### config.mk
export PLATFORM = ihp-sg13g2
export DESIGN_NAME = phase_time_setter
export DESIGN_NICKNAME = d
export VERILOG_FILES = /design/src/rtl/phase_time_setter.sv
export SDC_FILE = /design/constraint.sdc
export NUM_CORES = 1
export LEC_CHECK = 0
export ABC_AREA = 1
export ABC_CLOCK_PERIOD_IN_PS = 2900
export BUFFER_PORTS_ARGS = -buffer_cell sg13g2_buf_2
export CAP_MARGIN = 30
export CORE_MARGIN = 25
export CORE_UTILIZATION = 30
export DETAILED_ROUTE_END_ITERATION = 10
export PLACE_DENSITY = 0.53
export SLEW_MARGIN = 20
export SYNTH_ARGS = -nofsm -noshare
export SYNTH_HDL_FRONTEND = slang
export SYNTH_SLANG_ARGS = --single-unit
### constraint.sdc
create_clock -name CLK -period 2.9 [get_ports CLK]
set_input_delay 0.435 -clock CLK [delete_from_list [all_inputs] [get_ports CLK]]
set_output_delay 0.435 -clock CLK [all_outputs]
set_load 0.005 [all_outputs]
### src/rtl/phase_time_setter.sv
// phase_time_setter: pushbutton front end for the traffic-light countdown.
// Debounces MODE/UP/DOWN, walks RUN -> SET0 -> SET1 -> SET2 -> RUN on MODE,
// and edits the selected 7-bit phase duration with UP/DOWN (with auto-repeat).
// The packed durations t and the enSet hold signal feed the countdown block.
module phase_time_setter #(
  parameter int DEB_CYCLES = 500000,
  parameter int REP_DELAY  = 25000000,
  parameter int REP_RATE   = 5000000,
  parameter int T_MIN      = 1,
  parameter int T_MAX      = 99,
  parameter int DEF_T0     = 30,
  parameter int DEF_T1     = 25,
  parameter int DEF_T2     = 5
) (
  input  logic        CLK,
  input  logic        RSTn,
  input  logic        btnMode,
  input  logic        btnUp,
  input  logic        btnDown,
  output logic [20:0] t,
  output logic        enSet,
  output logic [1:0]  editSel
);

  // Debounce counter only has to reach DEB_CYCLES-1.
  localparam int DCW = $clog2(DEB_CYCLES) + 1;
  // Repeat counter only has to reach the larger of the two repeat intervals.
  localparam int RMX = (REP_DELAY > REP_RATE) ? REP_DELAY : REP_RATE;
  localparam int RCW = $clog2(RMX + 1);

  typedef enum logic [1:0] {
    ST_RUN  = 2'd0,
    ST_SET0 = 2'd1,
    ST_SET1 = 2'd2,
    ST_SET2 = 2'd3
  } state_t;

  // Button index: 0 = MODE, 1 = UP, 2 = DOWN.
  logic [2:0]     w_raw;
  logic [2:0]     r_sync1;
  logic [2:0]     r_sync2;
  logic [2:0]     r_deb;
  logic [2:0]     r_deb_d;
  logic [DCW-1:0] r_deb_cnt [3];

  // Repeat index: 0 = UP, 1 = DOWN.
  logic [RCW-1:0] r_rep_cnt [2];
  logic [1:0]     r_rep_armed;

  logic [2:0]     w_press;
  logic [1:0]     w_rep;
  logic           w_mode_ev;
  logic           w_up_ev;
  logic           w_dn_ev;

  state_t         r_state;
  logic           r_en_set;
  logic [1:0]     r_edit_sel;
  logic [6:0]     r_t0;
  logic [6:0]     r_t1;
  logic [6:0]     r_t2;

  // Wrapping step helpers; out-of-range values fall back into [T_MIN,T_MAX].
  function automatic logic [6:0] f_inc(input logic [6:0] v);
    f_inc = (v >= 7'(T_MAX)) ? 7'(T_MIN) : v + 7'd1;
  endfunction

  function automatic logic [6:0] f_dec(input logic [6:0] v);
    f_dec = (v <= 7'(T_MIN)) ? 7'(T_MAX) : v - 7'd1;
  endfunction

  assign w_raw = {btnDown, btnUp, btnMode};

  // Two-flop synchronizer and per-button debounce: level flips only after
  // DEB_CYCLES consecutive samples that disagree with the current level.
  always_ff @(posedge CLK or negedge RSTn) begin
    if (!RSTn) begin
      r_sync1 <= '0;
      r_sync2 <= '0;
      r_deb   <= '0;
      r_deb_d <= '0;
      for (int i = 0; i < 3; i++) r_deb_cnt[i] <= '0;
    end else begin
      r_sync1 <= w_raw;
      r_sync2 <= r_sync1;
      r_deb_d <= r_deb;
      for (int i = 0; i < 3; i++) begin
        if (r_sync2[i] == r_deb[i]) begin
          r_deb_cnt[i] <= '0;
        end else if (r_deb_cnt[i] == DCW'(DEB_CYCLES - 1)) begin
          r_deb[i]     <= r_sync2[i];
          r_deb_cnt[i] <= '0;
        end else begin
          r_deb_cnt[i] <= r_deb_cnt[i] + 1'b1;
        end
      end
    end
  end

  // Press pulses on debounced rising edges; repeats fire once the hold counter
  // hits the first delay, then every REP_RATE cycles while still held.
  assign w_press = r_deb & ~r_deb_d;
  always_comb begin
    w_rep = '0;
    for (int j = 0; j < 2; j++) begin
      w_rep[j] = r_deb[j+1] &&
                 (r_rep_armed[j] ? (r_rep_cnt[j] == RCW'(REP_RATE))
                                 : (r_rep_cnt[j] == RCW'(REP_DELAY)));
    end
  end
  assign w_mode_ev = w_press[0];
  assign w_up_ev   = w_press[1] | w_rep[0];
  assign w_dn_ev   = w_press[2] | w_rep[1];

  // Hold counters for UP/DOWN; cleared on release and on any MODE event.
  always_ff @(posedge CLK or negedge RSTn) begin
    if (!RSTn) begin
      r_rep_armed <= '0;
      for (int j = 0; j < 2; j++) r_rep_cnt[j] <= '0;
    end else begin
      for (int j = 0; j < 2; j++) begin
        if (!r_deb[j+1] || w_mode_ev) begin
          r_rep_cnt[j]   <= '0;
          r_rep_armed[j] <= 1'b0;
        end else if (w_rep[j]) begin
          r_rep_cnt[j]   <= RCW'(1);
          r_rep_armed[j] <= 1'b1;
        end else begin
          r_rep_cnt[j]   <= r_rep_cnt[j] + 1'b1;
        end
      end
    end
  end

  // Mode FSM with registered enSet/editSel and the editable duration fields.
  // MODE beats UP/DOWN; UP and DOWN together cancel; RUN freezes t.
  always_ff @(posedge CLK or negedge RSTn) begin
    if (!RSTn) begin
      r_state    <= ST_RUN;
      r_en_set   <= 1'b0;
      r_edit_sel <= 2'b00;
      r_t0       <= 7'(DEF_T0);
      r_t1       <= 7'(DEF_T1);
      r_t2       <= 7'(DEF_T2);
    end else if (w_mode_ev) begin
      case (r_state)
        ST_RUN: begin
          r_state    <= ST_SET0;
          r_en_set   <= 1'b1;
          r_edit_sel <= 2'b00;
        end
        ST_SET0: begin
          r_state    <= ST_SET1;
          r_en_set   <= 1'b1;
          r_edit_sel <= 2'b01;
        end
        ST_SET1: begin
          r_state    <= ST_SET2;
          r_en_set   <= 1'b1;
          r_edit_sel <= 2'b11;
        end
        default: begin
          r_state    <= ST_RUN;
          r_en_set   <= 1'b0;
          r_edit_sel <= 2'b00;
        end
      endcase
    end else if ((r_state != ST_RUN) && (w_up_ev ^ w_dn_ev)) begin
      case (r_state)
        ST_SET0: r_t0 <= w_up_ev ? f_inc(r_t0) : f_dec(r_t0);
        ST_SET1: r_t1 <= w_up_ev ? f_inc(r_t1) : f_dec(r_t1);
        ST_SET2: r_t2 <= w_up_ev ? f_inc(r_t2) : f_dec(r_t2);
        default: ;
      endcase
    end
  end

  assign t       = {r_t0, r_t1, r_t2};
  assign enSet   = r_en_set;
  assign editSel = r_edit_sel;

endmodule

; After elaboration in Yosys (flattened, before gate mapping)
; Cells that the tools add are included.
; W data, S select, Z words.
[op_classes]
add_sub_neg = 11
n_mul = 0
div = 0
n_lt_le_gt_ge = 6
n_eq_ne = 13
shift = 0
muxes = 28
n_bitwise = 9
n_reduce_logical = 18
[op_table]
columns = operator, count
row1 = $mux W20, 6
row2 = $mux W25, 4
row3 = $mux W7, 9
row4 = $add A20 B1 Y20 const B, 3
row5 = $eq A20 B19 Y1 const B, 3
row6 = $add A25 B1 Y25 const B, 2
row7 = $eq A25 B23 Y1 const B, 2
row8 = $eq A25 B25 Y1 const B, 2
row9 = $add A7 B1 Y7 const B, 3
row10 = $ge A7 B7 Y1 const B, 3
row11 = $le A7 B1 Y1 const B, 3
row12 = $sub A7 B1 Y7 const B, 3
row13 = $reduce_and A3 Y1, 3
row14 = $mux W1, 7
row15 = $pmux W2 S3, 1
row16 = $reduce_and A2 Y1, 3
row17 = $reduce_bool A2 Y1, 3
row18 = $eq A2 B2 Y1 const B, 2
row19 = $not A1 Y1, 4
row20 = $pmux W2 S2, 1
row21 = $and A3 B3 Y3, 1
row22 = $eq A1 B1 Y1, 3
row23 = $logic_and A1 B1 Y1, 3
row24 = $not A3 Y3, 1
row25 = other kinds (7), 10
[word_totals]
reg_bits = 150
latch_bits = 0
ram_bits = 0
romBits = 0
inputBits = 5
wordCells = 104
mem_count = 0

; Logic depth before layout (Yosys ltp)
; Gate-level depths: netlist of run 1.
[depth]
word_depth = 7
ltp_mapped = 15
ltp_nobuf = 15

; Worst setup path before layout of run 1
; Ideal clock, no wire load.
[synth_path]
path_kind = register -> register
start = register r_rep_cnt[25] in the netlist's numbering
end = register r_rep_cnt[49] in the netlist's numbering
t_arrival_ps = 1506
required_ps = 2781
setup_slack_ps = 1275
stages_incl_launch_ff = 12
n_path_buf = 0
synth_period_minus_slack_ps = 1625
cell_sequence = dfrbpq_1 nand2_2 nor3_2 nand4_1 nor3_2 nand3_1 nor3_2 nand3_1 nor3_2 nand2_2 nand2_2 nor2b_2
[synth_between]
elab_chain_cells = 5
[synth_rtl]
columns = item, line_no
row1 = from (decl), 47  ; logic [RCW-1:0] r_rep_cnt [2];
row2 = "from (signal, indexed assignment)", 129  ; r_rep_cnt[j] <= r_rep_cnt[j] + 1'b1;
row3 = branches (longest 3 deep; another with $add A25 B1 Y25), n/a
row4 = $mux W25 (*), 125  ; end else if (w_rep[j]) begin
row5 = $mux W25 (*), 122  ; if (!r_deb[j+1] || w_mode_ev) begin
; Mark *: on every way between the ends.
; A chain may end at the register's enable or synchronous reset.

; Worst setup path after layout of run 1
[layout_path]
start = register r_rep_cnt[40] in the netlist's numbering
end = register r_t1[2]
[layout_between]
elab_chain_cells = 7
[layout_rtl]
columns = item, line_no
row1 = $eq A25 B25 Y1 or $eq A25 B23 Y1 (tied branches), "108, 107"
row2 = $mux W1 (*), 107  ; (r_rep_armed[j] ? (r_rep_cnt[j] == RCW'(REP_RATE))
row3 = $logic_and A1 B1 Y1 (*), 106  ; w_rep[j] = r_deb[j+1] &&
row4 = $or A1 B1 Y1 (*), 112  ; assign w_up_ev = w_press[1] | w_rep[0];
row5 = $xor A1 B1 Y1, 168  ; end else if ((r_state != ST_RUN) && (w_up_ev ^ w_dn_ev)) begin
row6 = $logic_and A1 B1 Y1, 168
row7 = $reduce_and A3 Y1 (no line), n/a
row8 = to (signal assigned), 143  ; r_t1 <= 7'(DEF_T1);
row9 = to (signal assigned), 171  ; ST_SET1: r_t1 <= w_up_ev ? f_inc(r_t1) : f_dec(r_t1);
row10 = to (decl), 60  ; logic [6:0] r_t1;
; Every way passes the cells marked *; elsewhere a longest branch is shown, timed or not.

==> impl_metrics.json, run 1 <==
{
  "fin_area_um2": 15360,
  "holdWs_ns": 0.1561,
  "grt_usage": 0.04178,
  "ys_types": 27,
  "vias": 5864,
  "drv_fanout": 1,
  "synth_area_leaders": "dfrbpq_1 (54%), nor2_1 (8.2%), nor3_1 (7.0%)",
  "grt_remaining_overflow": 0,
  "yosysTopAreaCellShare": 0.5442,
  "start_kind": "register",
  "layout_min_cycle_time_ns": 1.973,
  "rsz0062_at_grt": "false",
  "p_leak_nw": 1846,
  "skew_ns": 0.004749,
  "crit_fanout": 8,
  "numPortBuffers": 28,
  "htreeDepth": 5,
  "ios": 29,
  "synth_cells": 882,
  "cts_setup_buffers": 0,
  "drt-initial-drc-count": 172,
  "synth_area_um2": 13410,
  "crit_path_end_kind": "register",
  "r2r-start": "r_rep_cnt[40]",
  "place.gp.congestion": 0.4651,
  "postPlaceCellArea_um2": 13790,
  "cts_buffers": 49,
  "wl_metal3_mm": 9.475,
  "final_cells": 987,
  "antenna_cells": 0,
  "cts_tree": "built",
  "drv_slew": 0,
  "min_period_over_period": 0.6804,
  "pre_cts_slack_ns": 0.9084,
  "yosys.area.top_type": "dfrbpq_1",
  "cts.clk_slew.worst_paths_ns": 0.03,
  "yosys_warnings": 1,
  "r2r_cells": 10,
  "holdPathStages": 1,
  "grt_pass1_wl_mm": 34.87,
  "hold_path.class": "in2reg",
  "cts.repair.resized": 0,
  "worstSetupPathType": "reg2reg",
  "tns_ns": 0,
  "cts.sinks": 149,
  "core_um2": 43810,
  "synth_comb_area_leader": "simple AND/OR/NAND/NOR gates",
  "route.metal4.wl_um": 256,
  "drive_above_1_share": 0.1054,
  "antenna_found_initial": 0,
  "dieArea_um2": 68360,
  "synth_fp_nets": 887,
  "timing.rr.end": "r_t1[2]",
  "drt_wl_total_mm": 20.74,
  "synthXorXnorAreaFrac": 0.02814,
  "drc": 0,
  "cp.arrival_ns": 2.19,
  "worstPathCellList": "inv_1, nand4_1, nor4_1, nand4_1, nand2_1, inv_1, buf_1, nor2b_1, a22oi_1, o21ai_1",
  "place_hpwl_mm": 15.29,
  "drtPass1Iterations": 4,
  "dp.cells": 927,
  "irDropWorstVdd_uv": 2732,
  "max_stage_delay_ns": 0.27,
  "clock-root-buffer": "buf_8",
  "slew-limit-headroom": 0.8793,
  "r2r_setup_slack_ns": 0.93,
  "fin_nets": 983,
  "cpMaxStageDelayCell": "nor2b_1",
  "timing.final.ws_setup_ns": 0.9269,
  "power_density_nw_per_um2": 338.5,
  "clock_latency_ns": 0.37,
  "clock.fmax_mhz": 506.8,
  "grt_max_degree": 17,
  "areaGrowthSynthToFinish_pct": 14.47,
  "viasPerCell": 5.941,
  "tightest_slew_ns": 0.3027,
  "crit_end": "r_t1[2]",
  "crit_required_ns": 3.12,
  "cts_max_path_buffers": 3,
  "setup_viol": 0,
  "synth-simple-area-share": 0.3037,
  "syn_area_per_cell_um2": 15.21,
  "cts_hold_buf": 0,
  "rows": 55,
  "status": "finished, violations left",
  "taps": 0,
  "synth_compound_area_frac": 0.05487,
  "initial_utilization": 0.3062,
  "antenna_left": 0,
  "die_w_um": 261.5,
  "wl_metal2_mm": 11.00,
  "cap_violations": 0,
  "fillers": 2831,
  "crit_path_start": "r_rep_cnt[40]",
  "violations": "fanout limit",
  "hold_viol": 0,
  "first_global_vias": 6082,
  "ys_seq_area_frac": 0.5442,
  "synth_mux_area_frac": 0.004058,
  "die_y_um": 261.5,
  "synth-seq-cells": 149,
  "wire_per_inst_um": 21.01
}
-- how the worst min path moves through the flow --
stage,end,slack (ns),from
2_1_floorplan,r_sync2[0],0.18,r_sync1[0]
3_3_place_gp,r_sync2[0],0.18,r_sync1[0]
3_5_place_dp,r_sync2[0],0.18,r_sync1[0]
4_1_cts,r_sync1[2],0.13,btnDown
5_1_grt,r_sync1[1],0.12,btnUp
6_report,r_sync1[2],0.16,btnDown
-- placed cells by master (no fill, tap or decap), types with 16 or more instances in the layout --
master,Yosys,final
a21oi_1,17,17
a22oi_1,16,16
buf_1,18,35
buf_16,0,16
buf_2,0,28
buf_8,0,33
dfrbpq_1,149,149
inv_1,135,146
nand2_1,99,99
nand3_1,22,22
nand4_1,17,17
nor2_1,151,151
nor2b_1,21,21
nor3_1,103,103
o21ai_1,38,38
xnor2_1,18,18
-- flip-flops by register name (all words and copies together) (netlist names), 2 cells and up --
register     cells
editSel          2
r_deb            3
r_deb_cnt       60
r_deb_d          3
r_rep_armed      2
r_rep_cnt       50
r_sync1          3
r_sync2          3
r_t0             7
r_t1             7
r_t2             7
-- final cells by class --
| cell class | count | area, µm² | area share |
|---|---|---|---|
| Timing Repair Buffer | 63 | 508.0 | 0.03309 |
| Inverter | 136 | 742.1 | 0.04833 |
| Multi-Input combinational cell | 579 | 5242 | 0.3414 |
| Sequential cell | 149 | 7299 | 0.4754 |
| Clock inverter | 11 | 59.88 | 0.003899 |
| Clock buffer | 49 | 1504 | 0.09796 |
-- routing by layer --
layer / global-route usage / vias to the layer above / share of wire
Metal4: 0 / 2 / 0.012
Metal2: 0.09909 / 2618 / 0.53
Metal1: - / 3195 / -
Metal5: 0 / - / 0.00034
Metal3: 0.07073 / 49 / 0.46
-- power breakdown --
| group | internal (mW) | switching [mW] | total, mW |
|---|---|---|---|
| combinational | 0.0118 | 0.0408 | 0.0527 |
| clock | 1.64 | 0.702 | 2.35 |
| sequential | 2.79 | 0.00419 | 2.80 |
-- cells in the mapped netlist --
master	number
and4_1	1
nand2b_1	11
xnor2_1	18
nor2b_2	4
nand2_2	6
a21o_1	5
or2_1	1
xor2_1	8
nor3_2	13
nor4_2	3
inv_1	135
nand2_1	99
nor2b_1	21
nor4_1	14
nor2_1	151
buf_1	18
inv_2	1
nor3_1	103
mux2_1	3
and2_1	6
a21oi_1	17
nand3_1	22
and3_1	2
a22oi_1	16
o21ai_1	38
nand4_1	17
dfrbpq_1	149
-- cells by family after synthesis --
group,count (synthesis)
and+or+nand+nor,474
buffers and inverters,154
DFF,149
AOI/OAI and AO/OA,76
xor gates and xnor gates,26
muxes,3
-- per-stage QoR --
step / utilization / power [mW]
2_1_floorplan: - / 2.835
3_3_place_gp: 0.3148 / 2.875
3_5_place_dp: 0.3148 / 2.875
4_1_cts: 0.3505 / 5.241
5_1_grt: 0.3505 / 5.346
6_report: 0.3505 / 5.198
-- critical path: cells and delay by family (launching register included) --
family / cells / cell delay [ns]
DFF: 1 / 0.18
buffers and inverters: 3 / 0.39
and+or+nand+nor: 5 / 1.03
AOI/OAI and AO/OA: 2 / 0.24
Note: power is estimated with default switching activity, not from simulation.
==> inputs of run 2 (changes only) <==
--- a/config.mk
+++ b/config.mk
@@ -6,13 +6,13 @@
 export NUM_CORES = 1
 export LEC_CHECK = 0
 export ABC_AREA = 1
-export ABC_CLOCK_PERIOD_IN_PS = 2900
+export ABC_CLOCK_PERIOD_IN_PS = 1800
 export BUFFER_PORTS_ARGS = -buffer_cell sg13g2_buf_2
 export CAP_MARGIN = 30
 export CORE_MARGIN = 25
 export CORE_UTILIZATION = 30
 export DETAILED_ROUTE_END_ITERATION = 10
-export PLACE_DENSITY = 0.53
+export PLACE_DENSITY = 0.55
 export SLEW_MARGIN = 20
 export SYNTH_ARGS = -nofsm -noshare
 export SYNTH_HDL_FRONTEND = slang
==> constraint.sdc (replaced) <==
create_clock -name CLK -period 1.8 [get_ports CLK]
set_input_delay 0.27 -clock CLK [delete_from_list [all_inputs] [get_ports CLK]]
set_output_delay 0.27 -clock CLK [all_outputs]
set_load 0.005 [all_outputs]
==> run 2 against run 1 <==
The flow still finishes with violations (fanout limit). Register-to-register slack got worse by 0.79 ns. Sequential power increased by 61%. Global-route usage about the same. Via count increased by 1.4%. First-iteration DRC count increased by 26%. Critical path depth increased by 5. Fmax increased by 19%. Die area unchanged. Wire length increased by 3.2%. Sequential share of layout area decreased by 1.8 points. Final cell count increased by 6.0%. Total power increased by 62%. Critical path type unchanged. Largest cell class unchanged. Largest power group unchanged.
==> impl_metrics.json, run 2 (synthesis gave the netlist of run 1 again) <==
{
  "wire_per_inst_um": 20.45,
  "final-seq-area_um2": 7299,
  "violations": "fanout limit",
  "areaGrowthSynthToFinish_pct": 18.91,
  "vias": 5945,
  "cts_max_path_buffers": 3,
  "first_global_vias": 6132,
  "crit_required_ns": 2.05,
  "drc": 0,
  "largest_reg_flops": 60,
  "cts_tree": "built",
  "min_period_over_period": 0.9238,
  "antenna_left": 0,
  "hold_viol": 0,
  "setup_viol": 0,
  "grt_max_degree": 17,
  "holdWs_ns": 0.1508,
  "layout_min_cycle_time_ns": 1.663,
  "antenna_cells": 0,
  "hold_path.class": "in2async",
  "drive_above_1_share": 0.1310,
  "dieArea_um2": 68360,
  "start_kind": "register",
  "cts_buffers": 49,
  "multi_input_area_um2": 5329,
  "htreeDepth": 5,
  "die_y_um": 261.5,
  "cts.clk_slew.worst_paths_ns": 0.03,
  "grt_pass1_wl_mm": 35.37,
  "grt_usage": 0.04201,
  "cp_num_buf_inv": 1,
  "drv_fanout": 1,
  "clock_latency_ns": 0.37,
  "worstPathCellList": "nand2_1, inv_1, nand2_1, nor2b_2, nand2_2, nor4_2, nand2_2, nor4_2, nand2_2, nor2_2, nand2_2, nor2_2, nand2_1, nand2_1, nor2_1",
  "max_stage_delay_ns": 0.19,
  "drv_slew": 0,
  "drtPass1Iterations": 4,
  "drt-initial-drc-count": 216,
  "worstSetupPathType": "reg2reg",
  "place.gp.congestion": 0.4643,
  "fillers": 2828,
  "clock.fmax_mhz": 601.4,
  "fin_nets": 1042,
  "cp.arrival_ns": 1.91,
  "power_density_nw_per_um2": 526.4,
  "clock-root-buffer": "buf_8",
  "postPlaceCellArea_um2": 14070,
  "skew_ns": 0.007752,
  "largest_register": "r_deb_cnt",
  "viasPerCell": 5.684,
  "fin_area_um2": 15950,
  "taps": 0,
  "crit_path_end_kind": "register",
  "p_leak_nw": 1809,
  "crit_fanout": 4,
  "core_um2": 43810,
  "cpMaxStageDelayCell": "dfrbpq_1",
  "numPortBuffers": 28,
  "irDropWorstVdd_uv": 7164,
  "grt_remaining_overflow": 0,
  "die_w_um": 261.5,
  "antenna_found_initial": 0,
  "final_cell_mix": "dfrbpq_1 (149), nor2_1 (148), inv_1 (146)",
  "tightest_slew_ns": 0.3361,
  "final_common_cell": "dfrbpq_1",
  "place_hpwl_mm": 15.72,
  "drt_wl_total_mm": 21.39,
  "rows": 55,
  "ios": 29,
  "cap_violations": 0,
  "status": "finished, violations left",
  "cp_top_family": "simple AND/OR/NAND/NOR gates",
  "biggestRegsByFlops": "r_deb_cnt: 60 flops, r_rep_cnt: 50 flops",
  "initial_utilization": 0.3062,
  "slew-limit-headroom": 0.8660,
  "cts.sinks": 149
}
==> run 2: cell count changes in the layout (fill, tap and decap cells not counted), sizes merged <==
cell | previous run | this run
buf | 112 | 168
dlygate4sd3 | 0 | 3
==> run 2: path summary, 6_finish.rpt <==
check                              startpoint            end  slack, ns  depth (start not counted)
worst max-delay path            r_deb_cnt[40]  r_deb_cnt[57]       0.14                         15
worst min-delay path                     RSTn        r_t2[5]       0.15                          1
worst max register to register  r_deb_cnt[40]  r_deb_cnt[57]       0.14                         15
worst min register to register     r_sync1[2]     r_sync2[2]       0.19                          0
max in group asynchronous                RSTn  r_deb_cnt[16]       1.08                          4
min in group CLK                   r_sync1[2]     r_sync2[2]       0.19                          0
==> run 2: cell type report <==
class / instances / area share
clock buffers: 49 / 0.09430
clock inverters: 11 / 0.003754
inverters: 136 / 0.04652
multi-input cells: 579 / 0.3341
flip-flops and latches: 149 / 0.4576
repair buffers: 122 / 0.06370
==> run 2: power by group <==
part	internal (mW)	total, mW	switching (mW)
clock	2.65	3.80	1.14
sequential	4.50	4.51	0.00734
combinational	0.0273	0.0945	0.0672
total	7.18	8.40	1.22
==> run 2: metrics by stage <==
step	cells	setup TNS [ns]	setup WS (ns)	util	power [mW]
2_1_floorplan	882	0	0.1750	-	4.567
3_3_place_gp	960	0	0.03167	0.3211	4.637
3_5_place_dp	960	-0.04442	-0.02203	0.3211	4.637
4_1_cts	1024	0	0.02109	0.3582	8.455
5_1_grt	1046	-0.01860	-0.01062	0.3641	8.638
6_report	1046	0	0.1372	0.3641	8.397
==> run 2: metal layers <==
metal	track usage	vias to the layer above	routed length [µm]
Metal3	0.06959	41	9463
Metal2	0.1016	2586	11760
Metal5	0	-	0
Metal1	-	3318	-
Metal4	0	0	172
==> run 2: timing repair <==
item,CTS,global route
setup buffers,1,22
hold buffers,3,0
setup endpoints to repair,4,39
hold endpoints to repair,3,0
resized for setup,2,21
pin swaps,1,14
==> inputs of run 3 (changes only) <==
--- a/config.mk
+++ b/config.mk
@@ -5,8 +5,7 @@
 export SDC_FILE = /design/constraint.sdc
 export NUM_CORES = 1
 export LEC_CHECK = 0
-export ABC_AREA = 1
-export ABC_CLOCK_PERIOD_IN_PS = 1800
+export ABC_CLOCK_PERIOD_IN_PS = 1500
 export BUFFER_PORTS_ARGS = -buffer_cell sg13g2_buf_2
 export CAP_MARGIN = 30
 export CORE_MARGIN = 25
==> constraint.sdc (replaced) <==
create_clock -name CLK -period 1.5 [get_ports CLK]
set_input_delay 0.225 -clock CLK [delete_from_list [all_inputs] [get_ports CLK]]
set_output_delay 0.225 -clock CLK [all_outputs]
set_load 0.005 [all_outputs]
==> run 3 against run 2 <==
Final cell count is 5.4% higher. Largest cell class unchanged. Synthesized area up 6.7%. Die area increased by 5.4%. Total power grew 20%. The flow finishes with violations (fanout limit, setup timing). Critical path depth is 5 lower. Hold slack better by 0.0058 ns. Non-clock buffer count is 105 higher. Critical endpoint is now r_t1[3].
==> impl_metrics.json, run 3 <==
{
  "die_w_um": 268.4,
  "core_um2": 46950,
  "setup_viol": 13,
  "clock-root-buffer": "buf_8",
  "rsz0062_at_grt": "true",
  "grt_max_degree": 17,
  "ys.flop_type": "dfrbpq_1",
  "antenna_left": 0,
  "p_comb_frac": 0.013,
  "final_util": 0.3721,
  "areaGrowthSynthToFinish_pct": 22.09,
  "synth_cells": 878,
  "yosys_warnings": 1,
  "crit_path_end_kind": "register",
  "drc": 0,
  "die_y_um": 268.4,
  "cts.clk_slew.worst_paths_ns": 0.03,
  "cpMaxStageDelayCell": "or4_1",
  "yosysTopAreaCellShare": 0.5102,
  "fin_nets": 1099,
  "holdWs_ns": 0.1566,
  "taps": 0,
  "grt_usage": 0.04550,
  "final_common_cell": "buf_1",
  "crit_required_ns": 1.76,
  "clock_latency_ns": 0.38,
  "start_kind": "register",
  "internal-power_mw": 8.627,
  "drv_fanout": 1,
  "syn_area_per_cell_um2": 16.30,
  "power_density_nw_per_um2": 579.0,
  "largest_register": "r_deb_cnt",
  "r2r_cells": 10,
  "cp.arrival_ns": 1.80,
  "drive_above_1_share": 0.1369,
  "crit_end": "r_t1[3]",
  "layout_min_cycle_time_ns": 1.550,
  "irDropWorstVdd_uv": 11480,
  "final-seq-area_um2": 7312,
  "ys_seq_area_frac": 0.5102,
  "first_global_vias": 6692,
  "hold_path.class": "in2async",
  "tightest_slew_ns": 0.3504,
  "synth_area_um2": 14310,
  "grt_remaining_overflow": 0,
  "yosys-top-cells-count": "dfrbpq_1 (149), nor2_1 (149), nand2_1 (73)",
  "clock.fmax_mhz": 645.2,
  "largest_reg_flops": 60,
  "fillers": 3004,
  "yosys.area.top_type": "dfrbpq_1",
  "power.share.clock": 0.452,
  "violations": "fanout limit, setup timing",
  "p_leak_nw": 1929,
  "pre_cts_slack_ns": -0.1459,
  "numPortBuffers": 28,
  "slew-limit-headroom": 0.8603,
  "cts.sinks": 149,
  "p_sw_frac": 0.1470,
  "final_cell_mix": "buf_1 (165), nor2_1 (144), dfrbpq_1 (142)",
  "ios": 29,
  "seqPwrFrac": 0.535,
  "drv_slew": 0,
  "wire_per_inst_um": 22.04,
  "r2r_setup_slack_ns": -0.05,
  "crit_fanout": 4,
  "timing.final.ws_setup_ns": -0.04987,
  "drt_wl_total_mm": 24.32,
  "ys_types": 33,
  "place.gp.congestion": 0.4773,
  "antenna_found_initial": 0,
  "power.switching_mw": 1.486,
  "multi_input_area_um2": 6378,
  "cap_violations": 0,
  "hold_viol": 0,
  "viasPerCell": 5.765,
  "synth-seq-cells": 149,
  "synth_area_leaders": "dfrbpq_1 (51%), nor2_1 (7.6%), xnor2_1 (6.5%)",
  "worstPathCellList": "or4_1, nor4_2, and4_1, buf_1, a21o_2, buf_8, and3_1, a22oi_1, o21ai_1, nand2_1",
  "grt_pass1_wl_mm": 40.25,
  "cts_max_path_buffers": 3,
  "antenna_cells": 0,
  "biggestRegsByFlops": "r_deb_cnt: 60 flops, r_rep_cnt: 50 flops",
  "crit_path_start": "r_rep_cnt[35]",
  "dieArea_um2": 72030,
  "rows": 57,
  "max_stage_delay_ns": 0.21,
  "cts_tree": "built",
  "drt-initial-drc-count": 235,
  "timing.rr.end": "r_t1[3]",
  "min_period_over_period": 1.033,
  "vias": 6359,
  "htreeDepth": 5,
  "worstSetupPathType": "reg2reg",
  "cts_buffers": 49,
  "synth_fp_nets": 883,
  "initial_utilization": 0.3047,
  "r2r-start": "r_rep_cnt[35]",
  "skew_ns": 0.01390,
  "drtPass1Iterations": 4,
  "status": "finished, violations left",
  "place_hpwl_mm": 17.79
}
-- run 3: cell count changes in the layout (fill, tap and decap cells not counted), sizes merged, moves of 10 or more --
cell	previous run	this run
nor2b	25	9
nand2	105	73
xnor2	18	64
and2	6	18
and4	1	11
nand4	17	29
inv	147	55
xor2	8	45
or2	1	11
nand3	22	34
nor3	116	26
buf	168	273
-- run 3: critical path, delay by kind of cell (launching register included) --
| kind | cells | cell delay [ns] |
|---|---|---|
| AO/OA/AOI/OAI | 3 | 0.35 |
| buffers and inverters | 2 | 0.19 |
| flip-flops | 1 | 0.18 |
| AND/OR/NAND/NOR | 5 | 0.71 |
-- run 3: through the flow --
stage,total power [mW],cells,setup TNS (ns),instance area [µm²]
4_1_cts,10.19,1089,-1.405,17200
3_3_place_gp,5.583,1013,-1.338,15410
2_1_floorplan,5.492,878,-0.3481,14350
5_1_grt,10.41,1103,-2.529,17470
6_report,10.11,1103,-0.2780,17470
3_5_place_dp,5.584,1013,-1.700,15410
-- run 3: cell families after synthesis --
logic type | after synthesis | share of synthesized area
AOI/OAI and AO/OA | 89 | 0.06260
xor gates and xnor gates | 109 | 0.1106
buffers and inverters | 106 | 0.05428
DFF | 149 | 0.5102
muxes | 5 | 0.006341
and+or+nand+nor | 420 | 0.2560
-- run 3: worst min path at each step --
stage / to / slack [ns] / cells past startpoint
global placement: r_sync2[0] / 0.18 / 0
CTS: r_t0[3] / 0.18 / 1
finish: r_t0[3] / 0.16 / 1
global route: r_t0[3] / 0.15 / 1
detailed placement: r_sync2[0] / 0.18 / 0
floorplan: r_sync2[0] / 0.18 / 0
-- run 3: timing repair --
action,4_1_cts,5_1_grt
hold buffers,3,0
setup buffers,13,15
gates resized for setup,18,27
gates cloned,0,0
endpoints found under the setup margin,24,45
hold endpoints to repair,3,0
pin swaps,18,35
-- run 3: routing by layer --
metal | global-route usage | wire length, µm | vias to the layer above
Metal1 | - | - | 3483
Metal2 | 0.1154 | 13590 | 2791
Metal3 | 0.07111 | 10430 | 85
Metal4 | 0 | 298 | 0
Metal5 | 0 | 0 | -
-- run 3: cell type report --
class | instances | area share
Inverter | 44 | 0.01371
Clock inverter | 11 | 0.003428
Timing Repair Buffer | 227 | 0.1131
Multi-Input combinational cell | 623 | 0.3651
Sequential cell | 149 | 0.4186
Clock buffer | 49 | 0.08610
-- run 3: power by group through the flow --
stage	clock network, mW	logic (mW)	registers, mW
2_1_floorplan	0	0.0292	5.46
3_3_place_gp	0	0.127	5.46
3_5_place_dp	0	0.128	5.46
4_1_cts	4.64	0.133	5.41
5_1_grt	4.85	0.145	5.41
6_report	4.57	0.129	5.41
